[src/rtl/lsu_mem_ctrl_if.sv]
// Bundles the pipeline request/response handshake and the data-memory port of the LSU.
// slave = the LSU side, master = the pipeline/memory side.
interface lsu_mem_ctrl_if #(
  parameter int size = 32
);
  logic            req_valid;
  logic            req_ready;
  logic            req_we;
  logic [2:0]      req_funct3;
  logic [size-1:0] req_addr;
  logic [size-1:0] req_wdata;
  logic            resp_valid;
  logic [size-1:0] resp_rdata;
  logic            resp_err;
  logic [size-1:0] mem_address;
  logic [size-1:0] mem_dataW;
  logic            mem_wr;
  logic [1:0]      mem_store_size;
  logic [2:0]      mem_load_size;
  logic [size-1:0] mem_dataR;

  modport slave (
    input  req_valid, req_we, req_funct3, req_addr, req_wdata, mem_dataR,
    output req_ready, resp_valid, resp_rdata, resp_err,
    output mem_address, mem_dataW, mem_wr, mem_store_size, mem_load_size
  );

  modport master (
    output req_valid, req_we, req_funct3, req_addr, req_wdata, mem_dataR,
    input  req_ready, resp_valid, resp_rdata, resp_err,
    input  mem_address, mem_dataW, mem_wr, mem_store_size, mem_load_size
  );
endinterface

[src/rtl/lsu_mem_ctrl.sv]
// MEM-stage load/store initiator: aligned word reads with extraction, misaligned split into
// aligned cycles. Define MISALIGN_TRAP_EN to trap misaligned accesses instead of splitting.
module lsu_mem_ctrl #(
  parameter int size = 32
) (
  input  logic          clk,
  input  logic          rst_n,
  lsu_mem_ctrl_if.slave bus
);

  typedef enum logic [1:0] {IDLE, LD_HI, ST_BYTE} state_e;

  state_e          state_q, state_d;
  logic [2:0]      funct3_q, funct3_d;
  logic [size-1:0] addr_q, addr_d;
  logic [size-1:0] wdata_q, wdata_d;
  logic [size-1:0] lo_q, lo_d;
  logic [size-1:0] rdata_q, rdata_d;
  logic [1:0]      cnt_q, cnt_d;
  logic            valid_q, valid_d;
`ifdef MISALIGN_TRAP_EN
  logic            err_q, err_d;
`endif

  logic            accept;
  logic            size_ok;
  logic            ld_ok;
  logic            misalign;
  logic [size-1:0] ld_shift;
  logic [size-1:0] ld_combined;
  logic [1:0]      st_last;
  logic            wr_c;
`ifndef MISALIGN_TRAP_EN
  logic [2:0]      req_n;
  logic            straddle;
`endif

  function automatic logic [size-1:0] extend(input logic [size-1:0] raw, input logic [2:0] f3);
    case (f3)
      3'b000:  extend = {{(size-8){raw[7]}}, raw[7:0]};
      3'b001:  extend = {{(size-16){raw[15]}}, raw[15:0]};
      3'b010:  extend = raw;
      3'b100:  extend = {{(size-8){1'b0}}, raw[7:0]};
      3'b101:  extend = {{(size-16){1'b0}}, raw[15:0]};
      default: extend = '0;
    endcase
  endfunction

  assign accept   = bus.req_valid & bus.req_ready;
  assign size_ok  = (bus.req_funct3[1:0] != 2'b11);
  // 110 would be "lwu", which RV32I does not have
  assign ld_ok    = size_ok & ~(bus.req_funct3[2] & bus.req_funct3[1]);
  assign misalign = ((bus.req_funct3[1:0] == 2'b01) & bus.req_addr[0]) |
                    ((bus.req_funct3[1:0] == 2'b10) & (bus.req_addr[1:0] != 2'b00));
  assign ld_shift = bus.mem_dataR >> {bus.req_addr[1:0], 3'b000};
  assign st_last  = (funct3_q[1:0] == 2'b01) ? 2'd1 : 2'd3;

`ifndef MISALIGN_TRAP_EN
  always_comb begin
    case (bus.req_funct3[1:0])
      2'b00:   req_n = 3'd1;
      2'b01:   req_n = 3'd2;
      2'b10:   req_n = 3'd4;
      default: req_n = 3'd0;
    endcase
  end
  assign straddle = (({1'b0, bus.req_addr[1:0]} + req_n) > 3'd4);
`endif

  // {hi, lo} >> 8*offset, keeping only the low word
  always_comb begin
    case (addr_q[1:0])
      2'd1:    ld_combined = {bus.mem_dataR[7:0],  lo_q[31:8]};
      2'd2:    ld_combined = {bus.mem_dataR[15:0], lo_q[31:16]};
      2'd3:    ld_combined = {bus.mem_dataR[23:0], lo_q[31:24]};
      default: ld_combined = lo_q;
    endcase
  end

  always_ff @(posedge clk or negedge rst_n) begin
    if (!rst_n) begin
      state_q  <= IDLE;
      funct3_q <= '0;
      addr_q   <= '0;
      wdata_q  <= '0;
      lo_q     <= '0;
      rdata_q  <= '0;
      cnt_q    <= '0;
      valid_q  <= 1'b0;
`ifdef MISALIGN_TRAP_EN
      err_q    <= 1'b0;
`endif
    end else begin
      state_q  <= state_d;
      funct3_q <= funct3_d;
      addr_q   <= addr_d;
      wdata_q  <= wdata_d;
      lo_q     <= lo_d;
      rdata_q  <= rdata_d;
      cnt_q    <= cnt_d;
      valid_q  <= valid_d;
`ifdef MISALIGN_TRAP_EN
      err_q    <= err_d;
`endif
    end
  end

  always_comb begin
    state_d  = state_q;
    funct3_d = funct3_q;
    addr_d   = addr_q;
    wdata_d  = wdata_q;
    lo_d     = lo_q;
    rdata_d  = rdata_q;
    cnt_d    = cnt_q;
    valid_d  = 1'b0;
`ifdef MISALIGN_TRAP_EN
    err_d    = 1'b0;
`endif
    case (state_q)
      IDLE: begin
        if (accept) begin
          funct3_d = bus.req_funct3;
          addr_d   = bus.req_addr;
          wdata_d  = bus.req_wdata;
          cnt_d    = 2'd0;
          rdata_d  = '0;
          valid_d  = 1'b1;
          if (bus.req_we) begin
`ifdef MISALIGN_TRAP_EN
            if (size_ok && misalign) err_d = 1'b1;
`else
            if (size_ok && misalign) begin
              valid_d = 1'b0;
              cnt_d   = 2'd1;
              state_d = ST_BYTE;
            end
`endif
          end else if (ld_ok) begin
`ifdef MISALIGN_TRAP_EN
            if (misalign) err_d = 1'b1;
            else          rdata_d = extend(ld_shift, bus.req_funct3);
`else
            if (straddle) begin
              valid_d = 1'b0;
              lo_d    = bus.mem_dataR;
              state_d = LD_HI;
            end else begin
              rdata_d = extend(ld_shift, bus.req_funct3);
            end
`endif
          end
        end
      end
      LD_HI: begin
        rdata_d = extend(ld_combined, funct3_q);
        valid_d = 1'b1;
        state_d = IDLE;
      end
      ST_BYTE: begin
        cnt_d = cnt_q + 2'd1;
        if (cnt_q == st_last) begin
          rdata_d = '0;
          valid_d = 1'b1;
          state_d = IDLE;
        end
      end
      default: state_d = IDLE;
    endcase
  end

  always_comb begin
    bus.req_ready      = (state_q == IDLE);
    bus.mem_load_size  = 3'b010;
    bus.mem_address    = {bus.req_addr[size-1:2], 2'b00};
    bus.mem_dataW      = bus.req_wdata;
    bus.mem_store_size = 2'b10;
    wr_c               = 1'b0;
    case (state_q)
      IDLE: begin
        if (bus.req_we) begin
          bus.mem_address = bus.req_addr;
          if (size_ok) begin
            if (misalign) begin
`ifndef MISALIGN_TRAP_EN
              bus.mem_dataW      = {{(size-8){1'b0}}, bus.req_wdata[7:0]};
              bus.mem_store_size = 2'b00;
              wr_c               = bus.req_valid;
`endif
            end else begin
              bus.mem_store_size = bus.req_funct3[1:0];
              wr_c               = bus.req_valid;
            end
          end
        end
      end
      LD_HI: bus.mem_address = {addr_q[size-1:2], 2'b00} + 32'd4;
      ST_BYTE: begin
        bus.mem_address    = addr_q + {{(size-2){1'b0}}, cnt_q};
        bus.mem_dataW      = {{(size-8){1'b0}}, wdata_q[{cnt_q, 3'b000} +: 8]};
        bus.mem_store_size = 2'b00;
        wr_c               = 1'b1;
      end
      default: ;
    endcase
    // write enable falls with reset even before the state register is observed
    bus.mem_wr = wr_c & rst_n;
  end

  assign bus.resp_valid = valid_q;
  assign bus.resp_rdata = rdata_q;
`ifdef MISALIGN_TRAP_EN
  assign bus.resp_err   = err_q;
`else
  assign bus.resp_err   = 1'b0;
`endif

endmodule

[src/flat_wrapper.sv]
// flat-port wrapper written by rule: the top's interface ports become plain ports
module lsu_mem_ctrl_flat 
#(
  parameter int size = 32
)
  (clk, rst_n, bus_req_valid, bus_req_we, bus_req_funct3, bus_req_addr, bus_req_wdata, bus_mem_dataR, bus_req_ready, bus_resp_valid, bus_resp_rdata, bus_resp_err, bus_mem_address, bus_mem_dataW, bus_mem_wr, bus_mem_store_size, bus_mem_load_size);
  lsu_mem_ctrl_if #(.size(size)) bus_i ();
  input  logic clk;
  input  logic rst_n;
  input wire logic [$bits(bus_i.req_valid)-1:0] bus_req_valid;
  input wire logic [$bits(bus_i.req_we)-1:0] bus_req_we;
  input wire logic [$bits(bus_i.req_funct3)-1:0] bus_req_funct3;
  input wire logic [$bits(bus_i.req_addr)-1:0] bus_req_addr;
  input wire logic [$bits(bus_i.req_wdata)-1:0] bus_req_wdata;
  input wire logic [$bits(bus_i.mem_dataR)-1:0] bus_mem_dataR;
  output wire logic [$bits(bus_i.req_ready)-1:0] bus_req_ready;
  output wire logic [$bits(bus_i.resp_valid)-1:0] bus_resp_valid;
  output wire logic [$bits(bus_i.resp_rdata)-1:0] bus_resp_rdata;
  output wire logic [$bits(bus_i.resp_err)-1:0] bus_resp_err;
  output wire logic [$bits(bus_i.mem_address)-1:0] bus_mem_address;
  output wire logic [$bits(bus_i.mem_dataW)-1:0] bus_mem_dataW;
  output wire logic [$bits(bus_i.mem_wr)-1:0] bus_mem_wr;
  output wire logic [$bits(bus_i.mem_store_size)-1:0] bus_mem_store_size;
  output wire logic [$bits(bus_i.mem_load_size)-1:0] bus_mem_load_size;
  assign bus_i.req_valid = bus_req_valid;
  assign bus_i.req_we = bus_req_we;
  assign bus_i.req_funct3 = bus_req_funct3;
  assign bus_i.req_addr = bus_req_addr;
  assign bus_i.req_wdata = bus_req_wdata;
  assign bus_i.mem_dataR = bus_mem_dataR;
  assign bus_req_ready = bus_i.req_ready;
  assign bus_resp_valid = bus_i.resp_valid;
  assign bus_resp_rdata = bus_i.resp_rdata;
  assign bus_resp_err = bus_i.resp_err;
  assign bus_mem_address = bus_i.mem_address;
  assign bus_mem_dataW = bus_i.mem_dataW;
  assign bus_mem_wr = bus_i.mem_wr;
  assign bus_mem_store_size = bus_i.mem_store_size;
  assign bus_mem_load_size = bus_i.mem_load_size;
  lsu_mem_ctrl #(.size(size)) u_core (.clk(clk), .rst_n(rst_n), .bus(bus_i));
endmodule
[config.mk]
export PLATFORM = asap7
export DESIGN_NAME = lsu_mem_ctrl_flat
export DESIGN_NICKNAME = d
export VERILOG_FILES = /design/src/rtl/lsu_mem_ctrl_if.sv /design/src/rtl/lsu_mem_ctrl.sv /design/src/flat_wrapper.sv
export SDC_FILE = /design/constraint.sdc
export NUM_CORES = 1
export LEC_CHECK = 0
export ABC_AREA = 1
export BUFFER_PORTS_ARGS = -buffer_cell BUFx2_ASAP7_75t_R
export CAP_MARGIN = 10
export CORE_MARGIN = 2.5
export CORE_UTILIZATION = 63
export CORNER = TC
export CTS_CLUSTER_SIZE = 16
export DETAILED_ROUTE_END_ITERATION = 8
export GPL_TIMING_DRIVEN = 0
export PLACE_DENSITY = 0.91
export SLEW_MARGIN = 20
export SYNTH_ARGS = -nofsm -noshare
export SYNTH_HDL_FRONTEND = slang
export SYNTH_SLANG_ARGS = --single-unit
[constraint.sdc]
# times in ps, capacitances in fF
create_clock -name clk -period 870 [get_ports clk]
set_input_delay 87 -clock clk [delete_from_list [all_inputs] [get_ports clk]]
set_output_delay 87 -clock clk [all_outputs]
set_load 5 [all_outputs]
Word-level counts from Yosys, hierarchy flattened
Cells that the tools add are included.
- bits in registers: 136
- memory bits (read-only): 0
- memories: 0
- latch bits: 0
- output and inout bits: 105
- bits of input ports: 103
- memory bits (writable): 0
- word-level logic and storage cells: 102
- reduce and logical (&&, ||, !) cells: 13
- multiply operators: 0
- add/sub/neg operators: 4
- mux-type cells: 42
- equality and inequality tests: 23
- divide/modulo/power cells: 0
- bitwise logic cells: 9
- shift operators: 2
- order comparisons: 1
- operators with widths (operator ; count):
    32-bit case mux with 5 select lines ; 2
    32-bit case mux with 3 select lines ; 3
    32-bit two-way mux ; 8
    32-bit case mux with 2 select lines ; 1
    32-bit by 2-bit adder with 32-bit output ; 1
    32-bit by 3-bit adder with 32-bit output, second input constant ; 1
    32-bit by 6-bit variable part select with 8-bit output ; 1
    32-bit by 5-bit >> shifter with 32-bit output ; 1
    2-bit two-way mux ; 13
    3-bit equality test, second input constant ; 4
    2-bit case mux with 2 select lines ; 3
    5-bit AND reduction ; 2
    1-bit two-way mux ; 9
    3-bit inequality test, second input constant ; 3
    3-bit case mux with 3 select lines ; 1
    2-bit by 1-bit equality test with 1-bit output, second input constant ; 4
    2-bit equality test, second input constant ; 4
    1-bit AND ; 6
    3-bit by 1-bit equality test with 1-bit output, second input constant ; 2
    3-bit by 2-bit equality test with 1-bit output, second input constant ; 2
    3-bit zero test ; 2
    2-bit zero test ; 2
    2-bit inequality test, second input constant ; 2
    2-bit AND reduction ; 2
    13 further kinds ; 15

Longest topological paths before layout
Gate-level depths: netlist (run 1).
- depth after elaboration: 9
- gate-level depth with buffers: 13
- depth with buffers taken out: 11

Least setup slack after synthesis (run 1)
OpenSTA, ideal clock, no wires.
- path kind: reg-to-output
- from: register u_core.addr_q[0]
- to: output port bus_mem_address[15]
- setup slack: 373.9 ps
- cell stages (with the launch flop): 13
- data required time: 783.0 ps
- arrival: 409.1 ps
- buffers on the path: 2
- path through: DFFASRHQNx1 > BUFx6f > INVx3 > BUFx2 > NAND2x1 > FAx1 > INVx1 > NOR2x1 > AND3x1 > NAND2x1 > AND2x2 > OR3x1 > NAND2x1
- cells in the longest elaborated chain, start to end: 2
- ends and longest elaborated chain (what ; RTL line ; source):
    start: declaration ; lsu_mem_ctrl.sv:15 ; logic [size-1:0] addr_q, addr_d;
    start signal: assignment ; lsu_mem_ctrl.sv:96 ; addr_q <= addr_d;
    32-bit by 2-bit adder with 32-bit output ; lsu_mem_ctrl.sv:199 ; bus.mem_address = addr_q + {{(size-2){1'b0}}, cnt_q};
    32-bit case mux with 3 select lines ; lsu_mem_ctrl.sv:179 ; case (state_q)
    end: declaration ; flat_wrapper.sv:20 ; output wire logic [$bits(bus_i.mem_address)-1:0] bus_mem_address;
No other way between the ends.

Final worst setup path (run 1)
- from: register u_core.cnt_q[0]
- to: output port bus_mem_address[15]
- cells in the longest elaborated chain, start to end: 2
- ends and longest elaborated chain (what ; RTL line ; source):
    start: declaration ; lsu_mem_ctrl.sv:19 ; logic [1:0] cnt_q, cnt_d;
    start signal: assignment ; lsu_mem_ctrl.sv:100 ; cnt_q <= cnt_d;
    32-bit by 2-bit adder with 32-bit output ; lsu_mem_ctrl.sv:199 ;
    32-bit case mux with 3 select lines ; lsu_mem_ctrl.sv:179 ;
No other way between the ends.

==> qor.yml, run 1 <==
yosys-top-cells-count: "203 x NOR2x1_ASAP7_75t_R, 169 x AO21x1_ASAP7_75t_R, 136 x DFFASRHQNx1_ASAP7_75t_R"
boundaryPins: 208
final_area_sq_um: 197
path_clk_slew_ps: 19
cts-hold-fix-buffers: 0
compound_gate_fraction_of_synth_area_pct: 31.0
timing.hold.worst.class: "in2async"
cts_tree: "built"
flow.area_growth_from_synthesis_pct: 19.5
worstSkewPairLatency_ps: 89
critical_path_arrival_ps: 598
pre_cts_ws_ps: 297
post-synth-top-count-cell: "NOR2x1_ASAP7_75t_R"
hpwlAfterDp_mm: 3.69
regToRegEndpoint: "u_core.bus.resp_rdata[22]"
leakage_nw: 135
ys_dominant_reg_cell: "DFFASRHQNx1_ASAP7_75t_R"
cts.repair_timing.setup_buffer_count: 0
rsz0062_at_grt: "no"
fp.dieArea_sq_um: 448
final_min_period_over_clock_period_pct: 78.8
worst_clock_skew_ps: 8.76
crit_path_end_kind: "output port"
clock-sinks: 136
routed-wl-m4_um: 788
route.m3.wl_mm: 2.10
cp_max_fo: 10
cp.required_ps: 783
grt_first_pass_wirelength_mm: 6.97
drcViolationCount: 0
placedInstanceArea_sq_um: 190
avgViaCountPerCell: 7.56
drt-m2-wl_mm: 1.41
cts_resized: 0
timing.rr.start: "u_core.addr_q[1]"
via_count: 14000
number_of_h_tree_levels: 4
root_buffer: "BUFx4_ASAP7_75t_R"
powerDensity_mw_per_mm2: 6920
place_congestion: 0.641
worstSetupPathType: "reg2out"
postSynth.asyncResetShare_pct: 100
max_freq_ghz: 1.46
pin_count_of_the_biggest_net_entering_global_routing: 53
syn-mean-instance-area_sq_um: 0.121
vdd_ir_drop_max_v: 0.00369
dieWidth_um: 21.2
dieHeight_um: 21.2
setup.reg_to_reg.worst_slack_ps: 499
startpoint_type: "flip-flop"
setup_viol_count_final: 0
detailedRoute.firstIterationViolations: 340
grt.overflow.total: 0
largest_cells_by_area_after_synthesis: "DFFASRHQNx1_ASAP7_75t_R 31%, NOR2x1_ASAP7_75t_R 11%, AO21x1_ASAP7_75t_R 9.0%"
synthXorXnorAreaFrac_pct: 0.779
groute.usage.overall_pct: 12.1
drv_slew: 0
worstMarginPinSlew_ps: 126
synth_area_leader_cell: "DFFASRHQNx1_ASAP7_75t_R"
floorplan_core_area_sq_um: 256
finalSetupTns_ps: 0
yosysWarningCount: 1
outcome: "finished clean"
sequential_share_of_the_synthesized_area_pct: 31.3
layout_min_cycle_time_ps: 685
postSynthRegisterBits: 136
cts-buffers-inserted: 17
syn_area_sq_um: 165
core.rowCount: 59
num_antenna_cells: 0
wl_per_cell_um: 2.49
timing_hold_violations_final: 0
route.antenna.remaining_nets: 0
wl_mm: 4.60
fraction_of_final_layout_cells_sized_beyond_drive_strength_1_pct: 28.0
reg2regPathDepth: 9
slew_headroom_pct: 60.5
synth.top_cell.area_share_pct: 31.3
netlist_instances: 1358
detailedRoute.firstPassIterationCount: 4
timing.final.ws_setup_ps: 185
synth_comb_area_leader: "compound AO/OA/AOI/OAI gates"
first_global_vias: 12400
ctsLongestPathBuffers: 2
hold_ws_ps: 5.10
post_synth_and_or_nand_nor_area_fraction_pct: 28.3
synthDistinctLibCells: 34
synth-adder-area-share_pct: 0.124
finalNetCount: 1821
io_buffers: 200
effective_utilization_at_floorplan_pct: 64.2
max_cap_viol_count: 0
-- registers in the layout, indices dropped and copies added (netlist names) --
signal,flops
u_core.bus.resp_valid,1
u_core.bus.resp_rdata,32
u_core.funct3_q,3
u_core.state_q,2
u_core.wdata_q,32
u_core.addr_q,32
u_core.cnt_q,2
u_core.lo_q,32
-- per-stage QoR --
stage | util (%) | instances | power [W]
3_5_place_dp | 74.0 | 1816 | 0.00116
2_1_floorplan | - | 1496 | 0.00100
6_report | 76.8 | 1848 | 0.00136
5_1_grt | 76.8 | 1848 | 0.00140
4_1_cts | 76.8 | 1848 | 0.00136
3_3_place_gp | 73.6 | 1814 | 0.00115
-- worst max-delay path: stages, from the launching register on --
cell and delay (ps):
DFFASRHQNx1_ASAP7_75t_R 63, INVx1_ASAP7_75t_R 42, BUFx2_ASAP7_75t_R 49, NAND2x1_ASAP7_75t_R 20
FAx1_ASAP7_75t_R 68, INVx1_ASAP7_75t_R 61, NOR2x1_ASAP7_75t_R 26, AND3x1_ASAP7_75t_R 37
NAND2x1_ASAP7_75t_R 34, AND2x2_ASAP7_75t_R 33, OR3x1_ASAP7_75t_R 29, NAND2x1_ASAP7_75t_R 11
BUFx2_ASAP7_75t_R 30
-- metal layers --
layer	track usage [%]	vias to the layer above
M4	4.53	226
M1	-	5042
M5	4.99	10
M3	23.0	1348
M2	26.8	7349
M6	0	2
M7	0	-
-- power breakdown --
part	switching, W	internal (W)
Clock	0.000102	0.0000954
Combinational	0.000505	0.000308
Sequential	0.0000672	0.000285
-- how the worst max path moves through the flow --
stage	startpoint	to	slack, ps	depth (start not counted)
floorplan	u_core.addr_q[0]	bus_mem_address[15]	374	12
global placement	u_core.cnt_q[0]	bus_mem_address[15]	302	12
detailed placement	u_core.cnt_q[0]	bus_mem_address[15]	297	12
CTS	u_core.cnt_q[0]	bus_mem_address[15]	197	12
global route	u_core.cnt_q[0]	bus_mem_address[15]	168	12
finish	u_core.cnt_q[0]	bus_mem_address[15]	185	12
-- final cells by class --
class | instances | area (sq um)
Clock inverter | 15 | 3.81
Buffer | 97 | 7.45
Fill cell | 1235 | 59.5
Inverter | 142 | 6.39
Clock buffer | 17 | 3.37
Timing Repair Buffer | 202 | 15.5
Tie cell | 140 | 6.12
Sequential cell | 136 | 51.6
Tap cell | 118 | 3.44
Multi-Input combinational cell | 981 | 99.2
-- cells in the final DEF (no fill, tap or decap), drive strengths merged --
master,count
AND2,96
AND3,37
AND4,1
AO21,169
AO22,2
AO221,4
AO32,2
AOI21,98
AOI211,1
AOI22,47
AOI221,4
BUF,316
CKINVDC,9
DFFASRHQN,136
FA,1
INV,148
NAND2,136
NAND3,22
NOR2,205
NOR3,2
OA21,32
OA211,1
OAI21,89
OAI22,15
OR3,9
TIEHI,137
TIELO,3
XNOR2,1
XOR2,7
-- cells by family (layout without fill, tap and decap cells) --
kind of cell,Yosys count,after routing
adders and majority gates,1,1
other,2,140
xor gates and xnor gates,8,8
DFF,136,136
and+or+nand+nor,508,508
buffers and inverters,239,473
AOI/OAI and AO/OA,464,464
Power figures use the tool's default switching activity.
==> run 2: changes to the inputs <==
- CORE_UTILIZATION: 63 -> 53
- PLACE_DENSITY: 0.91 -> 0.82
- clock period: 870 -> 550 ps (I/O delays scaled with it)
==> run 2 against run 1 <==
Effect of this change:
- count of clock-buffer cells in the layout grew 6
- critical path type unchanged
- clock skew shrank 2.6 ps
- clock power increased by 53%
- first-iteration DRC count decreased by 37%
- flip-flop and latch count unchanged
- die area increased by 14%
- sequential share of layout area down 0.53 points
- cell count up 4.7%
- via count up 0.57%
- hold slack got worse by 0.057 ps
- largest power group unchanged
==> qor.yml, run 2 (synthesized netlist as in run 1, its figures left out) <==
via_count: 14100  # +0.57%
detailedRoute.firstIterationViolations: 215  # -37%
avgViaCountPerCell: 7.26  # -4.0%
timing_hold_violations_final: 0  # unchanged
fill_cells: 1595  # +29%
power_frac_comb_pct: 60.2  # +0.5 points
max_freq_ghz: 1.90
place_congestion: 0.627  # -2.1%
io_buffers: 200  # unchanged
fp.dieArea_sq_um: 512  # +14%
number_of_h_tree_levels: 4  # unchanged
first_global_vias: 12700  # +2.5%
num_antenna_cells: 0  # unchanged
pwr-share-clk_pct: 14.0  # -0.5 points
root_buffer: "BUFx4_ASAP7_75t_R"
flow.area_growth_from_synthesis_pct: 22.0
cts-buffers-inserted: 17  # unchanged
outcome: "finished clean"
effective_utilization_at_floorplan_pct: 54.3  # -9.9 points
regToRegEndpoint: "u_core.bus.resp_rdata[17]"
setup_viol_count_final: 0  # unchanged
reg2regPathDepth: 9  # unchanged
multi_input_comb_area_sq_um: 99.2  # about the same
power_switching_w: 0.00103  # +53%
detailedRoute.firstPassIterationCount: 4  # unchanged
rsz0062_at_grt: "no"
worstSetupStartpoint: "u_core.addr_q[0]"
core.rowCount: 64  # +8.5%
wl_mm: 4.70  # +2.3%
timing.rr.start: "u_core.addr_q[0]"
path_clk_slew_ps: 17  # -2 ps
hpwlAfterDp_mm: 3.80  # +3.0%
slew_headroom_pct: 58.7  # -1.8 points
layout_min_cycle_time_ps: 527
cts_tree: "built"
finalSetupTns_ps: 0  # unchanged
drcViolationCount: 0  # unchanged
wl_per_cell_um: 2.43  # -2.3%
worst_clock_skew_ps: 6.12  # -2.64 ps
groute.usage.overall_pct: 11.0  # -1.1 points
pin_count_of_the_biggest_net_entering_global_routing: 52  # -1.9%
final-seq-area_sq_um: 51.6  # unchanged
grt.overflow.total: 0  # unchanged
cp_max_fo: 12  # +2
drv_slew: 0  # unchanged
hp-start: "bus_req_wdata[0]"
worst_hold_path.num_cells: 3
ctsLongestPathBuffers: 2  # unchanged
internal_power_w: 0.00112  # +63%
worstMarginPinSlew_ps: 132  # +5.82 ps
worstSkewPairLatency_ps: 88  # about the same
startpoint_type: "flip-flop"
hold-path-endpoint: "u_core.wdata_q[0]"
timing.hold.worst.class: "in2reg"
dieWidth_um: 22.6  # +6.9%
crit_path_end_kind: "output port"
route.antenna.remaining_nets: 0  # unchanged
netSwitchingFraction_pct: 47.9  # -1.6 points
setup.reg_to_reg.worst_slack_ps: 180  # -319 ps
clock-sinks: 136  # unchanged
placedInstanceArea_sq_um: 190  # about the same
boundaryPins: 208  # unchanged
max_cap_viol_count: 0  # unchanged
dieHeight_um: 22.6  # +6.9%
cp.required_ps: 495  # -288 ps
mostFrequentLayoutCells: "358 x BUFx2_ASAP7_75t_R, 203 x NOR2x1_ASAP7_75t_R, 169 x AO21x1_ASAP7_75t_R"
floorplan_core_area_sq_um: 303  # +18%
leakage_nw: 140  # +3.9%
final_area_sq_um: 201  # +2.1%
finalNetCount: 1899  # +4.3%
grt_first_pass_wirelength_mm: 7.08  # +1.7%
final_min_period_over_clock_period_pct: 95.9
seq_power_share_pct: 25.8  # about the same
powerDensity_mw_per_mm2: 10700  # +55%
final_common_cell: "BUFx2_ASAP7_75t_R"
critical_path_arrival_ps: 472  # -126 ps
fraction_of_final_layout_cells_sized_beyond_drive_strength_1_pct: 31.3  # +3.3 points
vdd_ir_drop_max_v: 0.00308  # -17%
worstSetupPathType: "reg2out"
run 2: area by class of cell:
cell class / count / area share (%)
multi-input cells: 981 / 49.4
flip-flops and latches: 136 / 25.7
clock inverters: 8 / 0.356
repair buffers: 282 / 10.6
plain buffers: 95 / 3.64
tie cells: 140 / 3.05
well taps: 128 / 1.86
inverters: 142 / 3.20
clock buffers: 23 / 2.24
run 2: timing repair:
item	in CTS	in global routing
pin swaps	1	0
hold buffers	76	2
cloned	0	0
resized for setup	3	1
setup buffers	2	0
endpoints found under the hold margin	123	2
endpoints found under the setup margin	25	14
run 2: metal layers:
metal	routed length (um)	GRT usage (%)
M2	1590	24.6
M3	2150	20.9
M4	666	3.95
M5	293	4.35
M6	0	0
M7	0	0
run 2: power groups by stage:
stage | Clock [W] | Combinational (W) | Sequential [W]
after CTS | 0.000302 | 0.00129 | 0.000555
after detailed placement | 0 | 0.00128 | 0.000560
final | 0.000301 | 0.00129 | 0.000556
after global placement | 0 | 0.00126 | 0.000559
after floorplan | 0 | 0.00104 | 0.000546
after global routing | 0.000312 | 0.00135 | 0.000563
run 2: critical path: stages (launching register included):
cell and delay, ps:
DFFASRHQNx1_ASAP7_75t_R 61, BUFx6f_ASAP7_75t_R 29, INVx3_ASAP7_75t_R 26, NAND2x1_ASAP7_75t_R 23, FAx1_ASAP7_75t_R 41, BUFx3_ASAP7_75t_R 35
AO21x1_ASAP7_75t_R 20, BUFx2_ASAP7_75t_R 38, INVx2_ASAP7_75t_R 24, NOR2x1_ASAP7_75t_R 22, AOI22x1_ASAP7_75t_R 15, OAI21x1_ASAP7_75t_R 13
BUFx2_ASAP7_75t_R 33
run 2: through the flow:
step | std cells | setup WS [ps] | util [%] | hold WS, ps | total power, W
after floorplan | 1496 | 85.9 | - | 33.8 | 0.00158
after global placement | 1824 | 15.2 | 62.3 | 70.7 | 0.00182
after detailed placement | 1826 | 13.2 | 62.6 | 70.2 | 0.00184
after CTS | 1934 | 3.92 | 66.2 | 1.64 | 0.00215
after global routing | 1935 | 0.148 | 66.2 | 0.255 | 0.00223
final | 1935 | 22.6 | 66.2 | 5.05 | 0.00215
run 2: worst max-delay path by stage:
stage | slack, ps | end | cells after the start
2_1_floorplan | 86 | bus_mem_address[15] | 12
3_3_place_gp | 15 | bus_mem_address[15] | 12
3_5_place_dp | 13 | bus_mem_address[15] | 12
4_1_cts | 4 | bus_mem_address[20] | 12
5_1_grt | 0.1 | bus_mem_address[20] | 11
6_report | 23 | bus_mem_address[20] | 12
